$ cat config.mk
export PLATFORM = ihp-sg13g2
export DESIGN_NAME = shift_sequencer
export DESIGN_NICKNAME = d
export VERILOG_FILES = /design/src/rtl/shift_seq_pkg.sv /design/src/rtl/shift_step.sv /design/src/rtl/shift_sequencer.sv
export SDC_FILE = /design/constraint.sdc
export NUM_CORES = 1
export LEC_CHECK = 0
export BUFFER_PORTS_ARGS = -buffer_cell sg13g2_buf_2
export CELL_PAD_IN_SITES_DETAIL_PLACEMENT = 1
export CELL_PAD_IN_SITES_GLOBAL_PLACEMENT = 1
export CORE_AREA = 17 17 115 118
export CTS_BUF_LIST = sg13g2_buf_16
export CTS_CLUSTER_SIZE = 6
export DETAILED_ROUTE_END_ITERATION = 6
export DIE_AREA = 0 0 132 135
export PLACE_DENSITY_LB_ADDON = 0.08
export SYNTH_ARGS = -nofsm -noshare
export SYNTH_HDL_FRONTEND = slang
export SYNTH_HIERARCHICAL = 1
export SYNTH_SLANG_ARGS = --single-unit
$ cat constraint.sdc
create_clock -name clk -period 2.3 [get_ports clk]
set_clock_uncertainty 0.15 [all_clocks]
set_input_delay 0.115 -clock clk [delete_from_list [all_inputs] [get_ports clk]]
set_output_delay 0.115 -clock clk [all_outputs]
set_load 0.02 [all_outputs]
$ cat src/rtl/shift_seq_pkg.sv
// Shared encodings for the multi-cycle shift sequencer.
// The optional rotate op is enabled by defining SHIFT_SEQ_ROTATE_EN.
package shift_seq_pkg;

   localparam logic [1:0] OP_SLL = 2'b00;
   localparam logic [1:0] OP_SRL = 2'b01;
   localparam logic [1:0] OP_SRA = 2'b10;
   localparam logic [1:0] OP_ROL = 2'b11;

   localparam int STEP_MAX = 3;

   typedef enum logic [1:0] {
      IDLE = 2'b00,
      BUSY = 2'b01,
      DONE = 2'b10
   } state_t;

endpackage

$ cat src/rtl/shift_step.sv
// Combinational 0..3-bit shifter for SLL/SRL/SRA and, when SHIFT_SEQ_ROTATE_EN
// is defined, ROL; without the macro op 11 passes the operand through.
module shift_step
   import shift_seq_pkg::*;
#(
   parameter int WIDTH = 8
) (
   input  logic [1:0]       op_i,
   input  logic [WIDTH-1:0] data_i,
   input  logic [1:0]       step_i,
   output logic [WIDTH-1:0] data_o
);

`ifdef SHIFT_SEQ_ROTATE_EN
   logic [2*WIDTH-1:0] rot_s;
`endif

   // Single-step shift selected by op
   always_comb begin
      data_o = data_i;
`ifdef SHIFT_SEQ_ROTATE_EN
      rot_s  = {data_i, data_i} << step_i;
`endif
      case (op_i)
         OP_SLL:  data_o = data_i << step_i;
         OP_SRL:  data_o = data_i >> step_i;
         OP_SRA:  data_o = WIDTH'($signed(data_i) >>> step_i);
`ifdef SHIFT_SEQ_ROTATE_EN
         OP_ROL:  data_o = rot_s[2*WIDTH-1:WIDTH];
`else
         OP_ROL:  data_o = data_i;
`endif
         default: data_o = data_i;
      endcase
   end

endmodule

$ cat src/rtl/shift_sequencer.sv
// Multi-cycle shift controller: chains up to 3-bit steps until the amount is spent.
// Rotate (op 11) is enabled by defining SHIFT_SEQ_ROTATE_EN.
module shift_sequencer
   import shift_seq_pkg::*;
#(
   parameter int WIDTH = 8,
   parameter int AMT_W = $clog2(WIDTH)
) (
   input  logic             clk,
   input  logic             rst,
   input  logic             in_valid,
   output logic             in_ready,
   input  logic [1:0]       in_op,
   input  logic [WIDTH-1:0] in_data,
   input  logic [AMT_W-1:0] in_amt,
   output logic             out_valid,
   input  logic             out_ready,
   output logic [WIDTH-1:0] out_data
);

   state_t           state_q;
   logic [1:0]       op_q;
   logic [WIDTH-1:0] data_q;
   logic [AMT_W-1:0] rem_q;
   logic             out_valid_q;

   logic [1:0]       step_s;
   logic [AMT_W-1:0] rem_d;
   logic [WIDTH-1:0] data_d;
   logic [AMT_W-1:0] amt_d;

   // Step size, remaining amount after this step, and the accepted amount
   always_comb begin
      step_s = 2'b00;
      rem_d  = rem_q;
      amt_d  = in_amt;
      if (rem_q > AMT_W'(STEP_MAX)) begin
         step_s = 2'(STEP_MAX);
      end else begin
         step_s = rem_q[1:0];
      end
      rem_d = rem_q - AMT_W'(step_s);
`ifdef SHIFT_SEQ_ROTATE_EN
      amt_d = in_amt;
`else
      // Pass-through op takes the amt=0 timing regardless of in_amt
      if (in_op == OP_ROL) begin
         amt_d = {AMT_W{1'b0}};
      end else begin
         amt_d = in_amt;
      end
`endif
   end

   shift_step #(.WIDTH(WIDTH)) u_step (
      .op_i   (op_q),
      .data_i (data_q),
      .step_i (step_s),
      .data_o (data_d)
   );

   // Control FSM with working register, remaining counter and registered outputs
   always_ff @(posedge clk) begin
      if (rst) begin
         state_q     <= IDLE;
         op_q        <= OP_SLL;
         data_q      <= {WIDTH{1'b0}};
         rem_q       <= {AMT_W{1'b0}};
         out_valid_q <= 1'b0;
      end else begin
         case (state_q)
            IDLE: begin
               if (in_valid) begin
                  op_q    <= in_op;
                  data_q  <= in_data;
                  rem_q   <= amt_d;
                  state_q <= BUSY;
               end
            end
            BUSY: begin
               data_q <= data_d;
               rem_q  <= rem_d;
               if (rem_d == {AMT_W{1'b0}}) begin
                  state_q     <= DONE;
                  out_valid_q <= 1'b1;
               end
            end
            DONE: begin
               if (out_ready) begin
                  state_q     <= IDLE;
                  out_valid_q <= 1'b0;
               end
            end
            default: begin
               state_q     <= IDLE;
               out_valid_q <= 1'b0;
            end
         endcase
      end
   end

   assign in_ready  = (state_q == IDLE);
   assign out_valid = out_valid_q;
   assign out_data  = data_q;

endmodule

### Word-level counts from Yosys, hierarchy flattened

Cells that the tools add are included.

| word-level totals | value |
|---|---|
| register bits | 16 |
| bits in latches | 0 |
| RAM bits | 0 |
| memory bits (read-only) | 0 |
| input port bits | 17 |
| output and inout port bits | 10 |
| logic and storage cells | 44 |
| memories kept | 0 |

| operators by class | value |
|---|---|
| $add $sub $neg | 1 |
| multipliers | 0 |
| div/mod/pow operators | 0 |
| $lt $le $gt $ge | 1 |
| eq/ne operators | 10 |
| shifts and indexed selects | 3 |
| muxes and demuxes | 14 |
| bitwise operators | 1 |
| reductions and logical operators | 9 |

Operators by type and width:

| operator | number |
|---|---|
| 8-bit one-hot mux with 3 select lines | 1 |
| 8-bit one-hot mux with 2 select lines | 1 |
| 3-bit AND reduction | 3 |
| 2-bit equality test, second input constant | 4 |
| 2-bit 2-to-1 mux | 4 |
| 8-bit 2-to-1 mux | 1 |
| 2-bit inequality test, second input constant | 4 |
| 8-bit by 2-bit << shifter with 8-bit output | 1 |
| 8-bit by 2-bit right shift with 8-bit output | 1 |
| 8-bit by 2-bit >>> shifter with 8-bit output | 1 |
| 3-bit 2-to-1 mux | 2 |
| 2-bit one-hot mux with 3 select lines | 1 |
| 3-bit one-hot mux with 2 select lines | 1 |
| 2-bit by 1-bit equality test with 1-bit output, second input constant | 2 |
| 2-bit zero test | 2 |
| 2-bit AND reduction | 2 |
| 3-bit by 2-bit > comparator with 1-bit output, second input constant | 1 |
| 3-bit zero test | 1 |
| 1-bit one-hot mux with 3 select lines | 1 |
| 3-bit by 2-bit subtractor with 3-bit output | 1 |
| 1-bit 2-to-1 mux | 2 |
| 2-bit nonzero test | 1 |
| 1-bit inverter | 1 |

### Depth between registers and ports, before layout

Gate-level depths: netlist of the first run.

| depth | value |
|---|---|
| depth in word-level cells | 6 |
| depth in mapped cells | 9 |
| gate-level depth less buffers | 8 |

### Modules after synthesis

The synthesis of the first run kept the hierarchy.

Modules (own cells, without submodules):

| module | times used | cells each | area each (um^2) | seq. area each (um^2) |
|---|---|---|---|---|
| shift_sequencer | 1 | 97 | 1676.5 | 783.8 |
| shift_step | 1 | 93 | 1130.2 | 0.0 |

### Least setup slack after synthesis of the first run

Ideal clock, no wire load.

| path | value |
|---|---|
| kind | reg-to-reg |
| from | register rem_q[2] |
| to | register data_q[3], in the netlist out_data[3] |
| setup time | 128 ps |
| arrival | 1097 ps |
| data required time | 2022 ps |
| setup slack | 926 ps |
| stages on the path, launching flop included | 10 |
| path buffers | 1 |
| period minus slack after synthesis | 1374 ps |
| path through | dfrbpq_1 > or2_1 > buf_16 > mux2_1 > o21ai_1 > a21oi_1 > or3_1 > mux2_1 > nor2_2 > nor3_2 |

| on the way | value |
|---|---|
| cells in the longest elaborated chain, start to end | 5 |
| elaborated cells between the ends (all ways) | 7 |
| those cells by class | 1 x order compare; 3 x shift; 3 x mux |

Ends and longest elaborated chain:

| what | RTL line | source |
|---|---|---|
| start, declared | shift_sequencer.sv:24 | `logic [AMT_W-1:0] rem_q;` |
| start signal, assigned | shift_sequencer.sv:68 | `rem_q <= {AMT_W{1'b0}};` |
| start signal, assigned | shift_sequencer.sv:76 | `rem_q <= amt_d;` |
| start signal, assigned | shift_sequencer.sv:82 | `rem_q <= rem_d;` |
| 3-bit by 2-bit > comparator with 1-bit output * | shift_sequencer.sv:37 | `if (rem_q > AMT_W'(STEP_MAX)) begin` |
| 2-bit 2-to-1 mux * | shift_sequencer.sv:37 |  |
| named net step_s[0] | shift_sequencer.sv:27 | `logic [1:0] step_s;` |
| 8-bit by 2-bit << shifter with 8-bit output, or another cell as far along | shift_step.sv:25 | `OP_SLL: data_o = data_i << step_i;` |
| 8-bit one-hot mux with 3 select lines * | shift_step.sv:24 | `case (op_i)` |
| named net data_d[3] | shift_sequencer.sv:29 | `logic [WIDTH-1:0] data_d;` |
| 8-bit one-hot mux with 2 select lines * | shift_sequencer.sv:71 | `case (state_q)` |
| end signal, assigned | shift_sequencer.sv:67 | `data_q <= {WIDTH{1'b0}};` |
| end signal, assigned | shift_sequencer.sv:75 | `data_q <= in_data;` |
| end signal, assigned | shift_sequencer.sv:81 | `data_q <= data_d;` |
| end, declared | shift_sequencer.sv:23 | `logic [WIDTH-1:0] data_q;` |

The timed path passes the listed nets; every way through them passes the cells marked *.
A chain may end at the register's enable or synchronous reset.

### Worst setup path after layout of the first run

Same ends and word-level chain as after synthesis.

==> results of run 1 <==
## path summary, 6_finish.rpt
kind | from | end | slack [ns]
max | rem_q[2] | out_data[3] | 0.58
min | in_op[0] | op_q[0] | 0.01
min reg2reg | out_valid | out_valid | 0.18
max reg2reg | rem_q[2] | out_data[3] | 0.58
## layer usage
metal | wire length [µm] | track usage
Metal5 | 0 | 0
Metal4 | 50 | 0.0008168
Metal3 | 2919 | 0.08215
Metal2 | 3709 | 0.1402
## cells in the final DEF, fill, tap and decap left out, drive strengths merged
master / n
buf: 50
nor2: 24
o21ai: 20
mux2: 17
dfrbpq: 16
tiehi: 16
nand2: 15
inv: 13
a21oi: 13
nor3: 13
nand2b: 8
a22oi: 6
nand3: 6
nor2b: 6
mux4: 5
and2: 4
a221oi: 4
or2: 3
a21o: 2
or3: 2
and3: 1
## report_power, final
group | total, mW | internal, mW | switching, mW
clock network | 0.423 | 0.316 | 0.106
logic | 0.307 | 0.145 | 0.163
registers | 0.433 | 0.412 | 0.0213
## flip-flops by register name (all words and copies together), names as in the netlist
name and cells:
op_q 2, out_data 8, out_valid 1, rem_q 3
state_q 2
## Yosys cell counts (7+ instances only)
cell      number  area (µm²)
dfrbpq_1      16       783.8
mux2_1        15       272.2
nand2b_1       7       63.50
a21oi_1       11       99.79
nand2_1       15       108.9
inv_1         13       70.76
nor2_2         7       76.20
nor2_1        17       123.4
o21ai_1       20       181.4
nor3_2         7       114.3
## cell families (layout without fill, tap and decap cells)
family                 Yosys count  count (layout)  share of synthesized area
AO/OA/AOI/OAI                   45              45                     0.1635
buffers and inverters           24              63                     0.1028
other                            1              16                   0.002586
AND/OR/NAND/NOR                 82              82                     0.2728
multiplexers                    22              22                     0.1791
flip-flops                      16              16                     0.2793
## area by class of cell
type / instances / area (µm²) / area share
clock buffers: 5 / 226.8 / 0.06876
inverters: 13 / 70.76 / 0.02145
multi-input cells: 149 / 1727 / 0.5237
flip-flops and latches: 16 / 783.8 / 0.2376
tie cells: 16 / 116.1 / 0.03520
repair buffers: 45 / 373.8 / 0.1133
## worst reg2reg max path, stage by stage (launching register included)
cell and delay [ns]:
dfrbpq_1 0.24, or2_1 0.19, buf_1 0.28, mux2_1 0.23
nand2_1 0.05, a21oi_1 0.07, or3_1 0.17, mux2_1 0.13
nor2_2 0.06, nor3_2 0.03
==> summary.md, run 1 <==
| Metric | Value |
|---|---|
| Maximum fanout along the worst path | `8` |
| Total GRT Usage | `0.05373` |
| Worst path bufs/invs | `1` |
| Worst-margin pin slew | `0.5172 ns` |
| Setup WS pre-CTS | `0.6197 ns` |
| Row Count | `26` |
| Fmax | `0.5824 GHz` |
| Yosys reg bits | `16` |
| Global placement routability congestion | `0.4806` |
| P_leak | `384.9 nW` |
| Hold Crit Class | `in -> reg` |
| Hold_ws | `0.01207 ns` |
| HPWL Detailed | `5309 µm` |
| Post-cts sizing count | `0` |
| CTS buffer count | `5` |
| Max_cap viols | `0` |
| Routed WL | `6678 µm` |
| Filler Cell Count | `710` |
| Slew Viols, Final | `0` |
| Die W | `132 µm` |
| WP depth | `9` |
| Fin area | `3299 µm²` |
| Clock Pin Slew Worst Setup and Hold Paths | `0.02 ns` |
| Root Buffer | `buf_16` |
| Die height | `135 µm` |
| Seq/Total Area, Yosys | `0.2793` |
| Distinct cells, synth | `30` |
| Initial antenna violation count | `0` |
| Tot Pwr | `1.163 mW` |
| Status | `complete, no violations` |
| Area after DPL | `3072 µm²` |
| Final Hold Viols | `0` |
| TAP cells | `0` |
| Overflow after GRT | `0` |
| Yosys warnings | `4` |
| Vias in the first global route | `1,639` |
| Nets | `263` |
| Final setup vio count | `0` |
| Critical path's top delay family | `simple AND/OR/NAND/NOR gates` |
| Vias | `1,481` |
| Hold-fix buffers, CTS | `0` |
| Drc violations | `0` |
| Top_reg_cell synth | `dfrbpq_1` |
| Crit. End Element | `register` |
| Clock sinks | `16` |
| Global-route wire length before repair | `10,690 µm` |
| CP Class | `reg -> reg` |
| Pins over their fanout limit | `0` |
| Final Core Density | `0.3444` |
| N_diodes | `0` |
| DRT iter0 DRCs | `67` |
| DRT Pass-1 Iters | `4` |
| Hold Path Depth | `3` |
| Longest Clk Path Bufs | `2` |
| TritonCTS clock tree | `built` |
| Max IR drop VDD | `0.001871 V` |
| Vias per std cell | `6.070` |
| Fin crit share | `0.7466` |
| Initial cell density of the core | `0.2931` |
| Slew margin rel. | `0.7937` |
| Num ports | `27` |
| Worst Reg-to-Reg Cells | `9` |
| Clock latency on the worst-skew pair | `0.13 ns` |
| Non-filler cells, final | `244` |
| Setup Fix Bufs, Post-CTS | `0` |
| CTS H-tree lvls | `2` |
| Largest net degree at the start of global routing | `9` |
| Layout cell share with drive strength beyond 1 | `0.2049` |
| Routed wire per std cell | `27.37 µm` |
| Period minus WS final | `1.717 ns` |
| CP max stage cell | `buf_1` |
| Setup TNS | `0 ns` |
| Pwr dens | `352.6 nW/µm²` |
| Startpoint types | `register` |
| IO buf count | `26` |
| Antenna Violating Nets Remaining | `0` |
| Syn_area_per_cell | `14.77 µm²` |
| Mapped Area | `2807 µm²` |
| Post-route setup slack | `0.5828 ns` |
| Placed cells | `239` |
| Critical Path Most Common Cell | `mux2_1` |
| Crit-path max cell delay | `0.28 ns` |
| Worst EP required | `2.16 ns` |
| WP data arrival | `1.58 ns` |
| RSZ-0062 raised after global routing | `no` |
| Die Area | `17,820 µm²` |
| Critical-path cell list | `or2_1 > buf_1 > mux2_1 > nand2_1 > a21oi_1 > or3_1 > mux2_1 > nor2_2 > nor3_2` |
| Area growth syn-to-layout | `17.52%` |
| Mapped Cells | `190` |
| Core ar. | `9576 µm²` |
No activity file was read; power rests on OpenSTA's default activity.
==> run 2, diff against run 1 <==
--- a/config.mk
+++ b/config.mk
@@ -5,14 +5,15 @@
 export SDC_FILE = /design/constraint.sdc
 export NUM_CORES = 1
 export LEC_CHECK = 0
+export ABC_AREA = 1
 export BUFFER_PORTS_ARGS = -buffer_cell sg13g2_buf_2
 export CELL_PAD_IN_SITES_DETAIL_PLACEMENT = 1
 export CELL_PAD_IN_SITES_GLOBAL_PLACEMENT = 1
-export CORE_AREA = 17 17 115 118
+export CORE_AREA = 17 17 109 112
 export CTS_BUF_LIST = sg13g2_buf_16
 export CTS_CLUSTER_SIZE = 6
 export DETAILED_ROUTE_END_ITERATION = 6
-export DIE_AREA = 0 0 132 135
+export DIE_AREA = 0 0 126 129
 export PLACE_DENSITY_LB_ADDON = 0.08
 export SYNTH_ARGS = -nofsm -noshare
 export SYNTH_HDL_FRONTEND = slang
==> constraint.sdc (replaced) <==
create_clock -name clk -period 1.8 [get_ports clk]
set_clock_uncertainty 0.15 [all_clocks]
set_input_delay 0.09 -clock clk [delete_from_list [all_inputs] [get_ports clk]]
set_output_delay 0.09 -clock clk [all_outputs]
set_load 0.02 [all_outputs]
==> run 2 against run 1 <==
Compared with the run above: total power rose by 20%; flip-flop and latch count unchanged; combinational power decreased by 5%; largest power group unchanged.
==> summary.md, run 2 <==
| Metric | Value |
|---|---|
| Die height | `129 µm (-4.4%)` |
| Overflow after GRT | `0 (unchanged)` |
| Period minus WS final | `1.598 ns (-0.1192 ns)` |
| TritonCTS clock tree | `built` |
| Critical-path cell list | `inv_1 > nand2_1 > inv_1 > buf_1 > nand3_1 > nand3b_1 > nand2_1 > nand2_1 > inv_1 > o21ai_1 > nor2_1 > nor2_1` |
| Initial cell density of the core | `0.2967 (+0.003581)` |
| Clock sinks | `16 (unchanged)` |
| Status | `complete, no violations` |
| CTS H-tree lvls | `2 (unchanged)` |
| Global-route wire length before repair | `9612 µm (-10%)` |
| P_leak | `315.0 nW (-18%)` |
| Clock Pin Slew Worst Setup and Hold Paths | `0.02 ns (about the same)` |
| Fmax | `0.6258 GHz (+7.5%)` |
| Pwr dens | `464.6 nW/µm² (+32%)` |
| Routed WL | `5764 µm (-14%)` |
| Global placement routability congestion | `0.4674 (-2.7%)` |
| RSZ-0062 raised after global routing | `no` |
| Maximum fanout along the worst path | `8 (unchanged)` |
| Drc violations | `0 (unchanged)` |
| Top cell type's share of synthesized area | `0.3177 (+0.03838)` |
| Pins over their fanout limit | `0 (unchanged)` |
| Max_cap viols | `0 (unchanged)` |
| Vias | `1,400 (-5.5%)` |
| Seq/Total Area, Yosys | `0.3177 (+0.03838)` |
| Yosys reg bits | `16 (unchanged)` |
| Core ar. | `8317 µm² (-13%)` |
| Row Count | `24 (-7.7%)` |
| Worst EP required | `1.66 ns (-0.50 ns)` |
| Top cells by count, synth | `nand2_1 (66), o21ai_1 (30), inv_1 (27), nor2_1 (26), dfrbpq_1 (16)` |
| CTS buffer count | `5 (unchanged)` |
| Die W | `126 µm (-4.5%)` |
| Initial antenna violation count | `0 (unchanged)` |
| IO buf count | `26 (unchanged)` |
| HPWL Detailed | `4680 µm (-12%)` |
| Syn_area_per_cell | `11.32 µm² (-23%)` |
| Startpoint types | `register` |
| Yosys warnings | `4 (unchanged)` |
| Setup TNS | `0 ns (unchanged)` |
| Nets | `287 (+9.1%)` |
| Mapped Cells | `218 (+15%)` |
| Post-cts sizing count | `0 (unchanged)` |
| DRT Pass-1 Iters | `4 (unchanged)` |
| Filler Cell Count | `669 (-5.8%)` |
| Vias per std cell | `5.224 (-14%)` |
| Area growth syn-to-layout | `21.40%` |
| DRT iter0 DRCs | `62 (-7.5%)` |
| Longest Clk Path Bufs | `2 (unchanged)` |
| Mapped Area | `2468 µm² (-12%)` |
| Max reg flops | `8 (unchanged)` |
| Most frequent cells in the layout | `nand2_1 (66), o21ai_1 (30), inv_1 (27), buf_2 (27), nor2_1 (26)` |
| Distinct cells, synth | `25 (-17%)` |
| WP data arrival | `1.46 ns (-0.12 ns)` |
| Crit. End Element | `register` |
| Clock latency on the worst-skew pair | `0.13 ns (about the same)` |
| Slew Viols, Final | `0 (unchanged)` |
| Slew margin rel. | `0.8532 (+0.05949)` |
| Die Area | `16,250 µm² (-8.8%)` |
| Most common cell in the synthesized netlist | `nand2_1` |
| Final Hold Viols | `0 (unchanged)` |
| Root Buffer | `buf_16` |
| Crit-path max cell delay | `0.23 ns (-0.05 ns)` |
| Commonest non-fill, non-tap cell in the layout | `nand2_1` |
| Vias in the first global route | `1,542 (-5.9%)` |
| Post-synth top area cell | `dfrbpq_1` |
| Num ports | `27 (unchanged)` |
| Largest net degree at the start of global routing | `9 (unchanged)` |
| N_diodes | `0 (unchanged)` |
| Top cells by area, synth | `dfrbpq_1 (32%), nand2_1 (19%), o21ai_1 (11%)` |
| Worst-margin pin slew | `0.3680 ns (-0.1492 ns)` |
| Total GRT Usage | `0.05347 (-0.0002587)` |
| Hold_ws | `0.02258 ns (+0.01050 ns)` |
| TAP cells | `0 (unchanged)` |
| Top_reg_cell synth | `dfrbpq_1` |
| Final setup vio count | `0 (unchanged)` |
| Layout cell share with drive strength beyond 1 | `0.1381 (-0.06686)` |
| CP Class | `reg -> reg` |
| Hold-fix buffers, CTS | `1 (+1)` |
| Setup Fix Bufs, Post-CTS | `0 (unchanged)` |
| CP max stage cell | `nand2_1` |
| Max IR drop VDD | `0.003846 V (+110%)` |
| Antenna Violating Nets Remaining | `0 (unchanged)` |
| Fin crit share | `0.8877 (+0.1411)` |
| Hold Crit Class | `in -> reg` |
| Routed wire per std cell | `21.51 µm (-21%)` |
[run 2: layer usage]
layer	up-vias	GRT usage	wire length [µm]
Metal2	601	0.1350	3144
Metal3	10	0.08539	2557
Metal4	0	0	62
Metal5	-	0	0
Metal1	789	-	-
[run 2: logic make-up after synthesis]
group | Yosys count | share of synthesized area
and+or+nand+nor | 122 | 0.3905
AOI/OAI and AO/OA | 42 | 0.1559
buffers and inverters | 35 | 0.1213
DFF | 16 | 0.3177
xor gates and xnor gates | 2 | 0.01177
other | 1 | 0.002941
[run 2: path summary, 6_finish.rpt]
check,start,to,cells past startpoint,slack (ns)
setup reg to reg,rem_q[1],out_data[7],12,0.20
hold / removal,out_ready,state_q[1],4,0.02
setup / recovery,rem_q[1],out_data[7],12,0.20
hold reg to reg,out_valid,out_valid,2,0.14
[run 2: stage by stage]
| step | std cells | total power [mW] | util | setup WS [ns] | instance area (µm²) |
|---|---|---|---|---|---|
| after CTS | 268 | 1.407 | 0.3602 | 0.1932 | 2996 |
| after global placement | 262 | 0.8538 | 0.3309 | 0.1845 | 2752 |
| after global routing | 268 | 1.470 | 0.3602 | 0.05046 | 2996 |
| after floorplan | 233 | 0.7722 | - | 0.5691 | 2576 |
| final | 268 | 1.392 | 0.3602 | 0.2021 | 2996 |
| after detailed placement | 262 | 0.8521 | 0.3309 | 0.2004 | 2752 |
[run 2: final cells by class]
class	count	area, µm²	area share
Multi-Input combinational cell	166	1377	0.4597
Sequential cell	16	783.8	0.2617
Timing Repair Buffer	37	326.6	0.1090
Clock buffer	5	226.8	0.07571
Inverter	28	165.1	0.05512
Tie cell	16	116.1	0.03876
[run 2: worst max-delay path, delay by kind of cell (launching register included)]
family,cells,cell delay [ns]
flops,1,0.18
compound gates,1,0.09
buf+inv,4,0.49
simple gates,7,0.58
[run 2: where the power goes]
part / switching (mW) / total (mW) / internal, mW
combinational: 0.184 / 0.292 / 0.107
clock: 0.141 / 0.544 / 0.404
sequential: 0.0292 / 0.555 / 0.526
total: 0.354 / 1.39 / 1.04
==> run 3, diff against run 2 <==
==> constraint.sdc (replaced) <==
create_clock -name clk -period 1.3 [get_ports clk]
set_clock_uncertainty 0.15 [all_clocks]
set_input_delay 0.065 -clock clk [delete_from_list [all_inputs] [get_ports clk]]
set_output_delay 0.065 -clock clk [all_outputs]
set_load 0.02 [all_outputs]
==> run 3 against run 2 <==
Compared with the run above: the flow now finishes with violations (setup timing); core utilization is 4.3 points higher; clock power increased by 39%; final cell count up 7.8%; cell area up 12%; via count is 8.9% higher; sequential power is 39% higher; critical endpoint is now out_data[2]; largest cell class unchanged.
==> summary.md, run 3 (same netlist as run 2, synthesis figures left out) <==
| Metric | Value |
|---|---|
| Drc violations | `0 (unchanged)` |
| Commonest non-fill, non-tap cell in the layout | `nand2_1` |
| Setup TNS | `-0.07082 ns (-0.07082 ns)` |
| Pwr dens | `610.2 nW/µm² (+31%)` |
| Clk network pwr share | `0.368 (-0.023)` |
| Initial antenna violation count | `0 (unchanged)` |
| Pins over their fanout limit | `0 (unchanged)` |
| Longest Clk Path Bufs | `2 (unchanged)` |
| Clock latency on the worst-skew pair | `0.13 ns (about the same)` |
| Sw Share | `0.2599 (+0.005499)` |
| Max reg flops | `8 (unchanged)` |
| Hold Crit Class | `in -> reg` |
| Initial cell density of the core | `0.2967 (unchanged)` |
| DRT iter0 DRCs | `63 (+1.6%)` |
| Worst EP required | `1.17 ns (-0.49 ns)` |
| Routed wire per std cell | `21.07 µm (-2.1%)` |
| Power share of the sequential group | `0.377 (-0.022)` |
| Vias | `1,525 (+8.9%)` |
| CTS H-tree lvls | `2 (unchanged)` |
| Core ar. | `8317 µm² (unchanged)` |
| Period minus WS final | `1.345 ns (-0.2527 ns)` |
| Startpoint types | `register` |
| Comb pwr share | `0.255 (+0.045)` |
| Hold_ws | `0.02841 ns (+0.005831 ns)` |
| Most frequent cells in the layout | `nand2_1 (50), o21ai_1 (30), buf_2 (27)` |
| Pint | `1.514 mW (+46%)` |
| Worst-margin pin slew | `0.2560 ns (-0.1120 ns)` |
| Non-filler cells, final | `289 (+7.8%)` |
| Fmax | `0.7434 GHz (+19%)` |
| Global-route wire length before repair | `9590 µm (-0.23%)` |
| Metal2 wire length | `3371 µm (+7.2%)` |
| Tot Pwr | `2.046 mW (+47%)` |
| Final setup vio count | `2 (+2)` |
| IO buf count | `26 (unchanged)` |
| Antenna Violating Nets Remaining | `0 (unchanged)` |
| WP data arrival | `1.21 ns (-0.25 ns)` |
| Slew Viols, Final | `0 (unchanged)` |
| Metal3 Wirelength | `2585 µm (+1.1%)` |
| Vias per std cell | `5.277 (+1.0%)` |
| Max_cap viols | `0 (unchanged)` |
| Clock sinks | `16 (unchanged)` |
| Clock Pin Slew Worst Setup and Hold Paths | `0.02 ns (about the same)` |
| Largest net degree at the start of global routing | `9 (unchanged)` |
| HPWL Detailed | `4748 µm (+1.4%)` |
| Overflow after GRT | `0 (unchanged)` |
| N_diodes | `0 (unchanged)` |
| Die W | `126 µm (unchanged)` |
| Slew margin rel. | `0.8979 (+0.04468)` |
| Num ports | `27 (unchanged)` |
| TritonCTS clock tree | `built` |
| Filler Cell Count | `658 (-1.6%)` |
| Row Count | `24 (unchanged)` |
| Final Hold Viols | `0 (unchanged)` |
| Total GRT Usage | `0.05398 (+0.0005117)` |
| Violated checks | `setup timing` |
| Psw | `531.8 µW (+50%)` |
| Fin crit share | `1.035 (+0.1470)` |
| CP Class | `reg -> reg` |
| Crit. End Element | `register` |
| Vias in the first global route | `1,615 (+4.7%)` |
| Routed WL | `6088 µm (+5.6%)` |
| Layout cell share with drive strength beyond 1 | `0.2388 (+0.1007)` |
| Nets | `308 (+7.3%)` |
| Max IR drop VDD | `0.003740 V (-2.7%)` |
| RSZ-0062 raised after global routing | `yes` |
| Die height | `129 µm (unchanged)` |
| DRT Pass-1 Iters | `4 (unchanged)` |
| Maximum fanout along the worst path | `7 (-1)` |
| Area growth syn-to-layout | `35.88%` |
| P_leak | `298.3 nW (-5.3%)` |
| CTS buffer count | `5 (unchanged)` |
| Placed cells | `276 (+5.3%)` |
| Status | `complete, but fails checks` |
| Post-route setup slack | `-0.04521 ns (-0.2473 ns)` |
| TAP cells | `0 (unchanged)` |
| Metal4 wire length | `124 µm (+100%)` |
| Die Area | `16,250 µm² (unchanged)` |
| Setup WS pre-CTS | `-0.05039 ns (-0.2508 ns)` |
| Root Buffer | `buf_16` |
| Global placement routability congestion | `0.4598 (-1.6%)` |
[run 3: changes by cell type in the layout (fill, tap and decap cells not counted), moves of 2 or more]
| cell | delta |
|---|---|
| dlygate4sd3_1 | +3 |
| inv_2 | +3 |
| nand2_2 | +16 |
| inv_4 | +2 |
| buf_1 | +13 |
| dfrbpq_1 | -2 |
| buf_8 | +5 |
| nand2_1 | -16 |
| dfrbpq_2 | +2 |
| a21oi_1 | -2 |
| inv_1 | -5 |
| a21oi_2 | +2 |
[run 3: repair_timing]
item                       in CTS  in global routing
hold endpoints to repair        5                  0
hold buffers                    4                  0
resized for setup               7                 28
pin swaps                       3                 19
setup buffers                   1                  3
setup endpoints to repair       8                  9
[run 3: cell type report]
class                   count  area (µm²)  area share
clock buffers               5       226.8     0.06764
inverters                  28       181.4     0.05411
multi-input cells         166        1453      0.4334
flip-flops and latches     16       787.5      0.2348
tie cells                  16       116.1     0.03463
repair buffers             58       587.9      0.1753
[run 3: power by group through the flow]
| stage | Clock [mW] | Combinational (mW) | Sequential [mW] |
|---|---|---|---|
| 2_1_floorplan | 0 | 0.291 | 0.778 |
| 3_3_place_gp | 0 | 0.443 | 0.772 |
| 3_5_place_dp | 0 | 0.440 | 0.771 |
| 4_1_cts | 0.770 | 0.466 | 0.767 |
| 5_1_grt | 0.791 | 0.581 | 0.778 |
| 6_report | 0.754 | 0.521 | 0.772 |
[run 3: critical path, cell delays in order (launching register included)]
cell	delay, ns
dfrbpq_2	0.19
inv_4	0.03
nand2_2	0.12
buf_8	0.12
buf_1	0.07
o21ai_1	0.11
nand2_1	0.07
o21ai_1	0.05
nor2b_1	0.05
nand2_1	0.04
inv_1	0.03
o21ai_1	0.09
nor2_1	0.06
nor2_1	0.05
[run 3: final timing paths]
path / startpoint / end / depth (start not counted) / slack (ns)
worst max-delay path: rem_q[2] / out_data[2] / 13 / -0.05
worst min-delay path: out_ready / out_valid / 4 / 0.03
worst max register to register: rem_q[2] / out_data[2] / 13 / -0.05
worst min register to register: out_valid / out_valid / 2 / 0.14
[run 3: through the flow]
step	area (µm²)	utilization
2_1_floorplan	2576	-
3_3_place_gp	2876	0.3458
3_5_place_dp	2876	0.3458
4_1_cts	3210	0.3859
5_1_grt	3353	0.4031
6_report	3353	0.4031
[run 3: metal layers]
metal,vias up,part of all wire,track usage
Metal5,-,0.0011,0
Metal4,2,0.020,0.0009023
Metal3,27,0.42,0.08605
Metal2,658,0.55,0.1356
Metal1,838,-,-
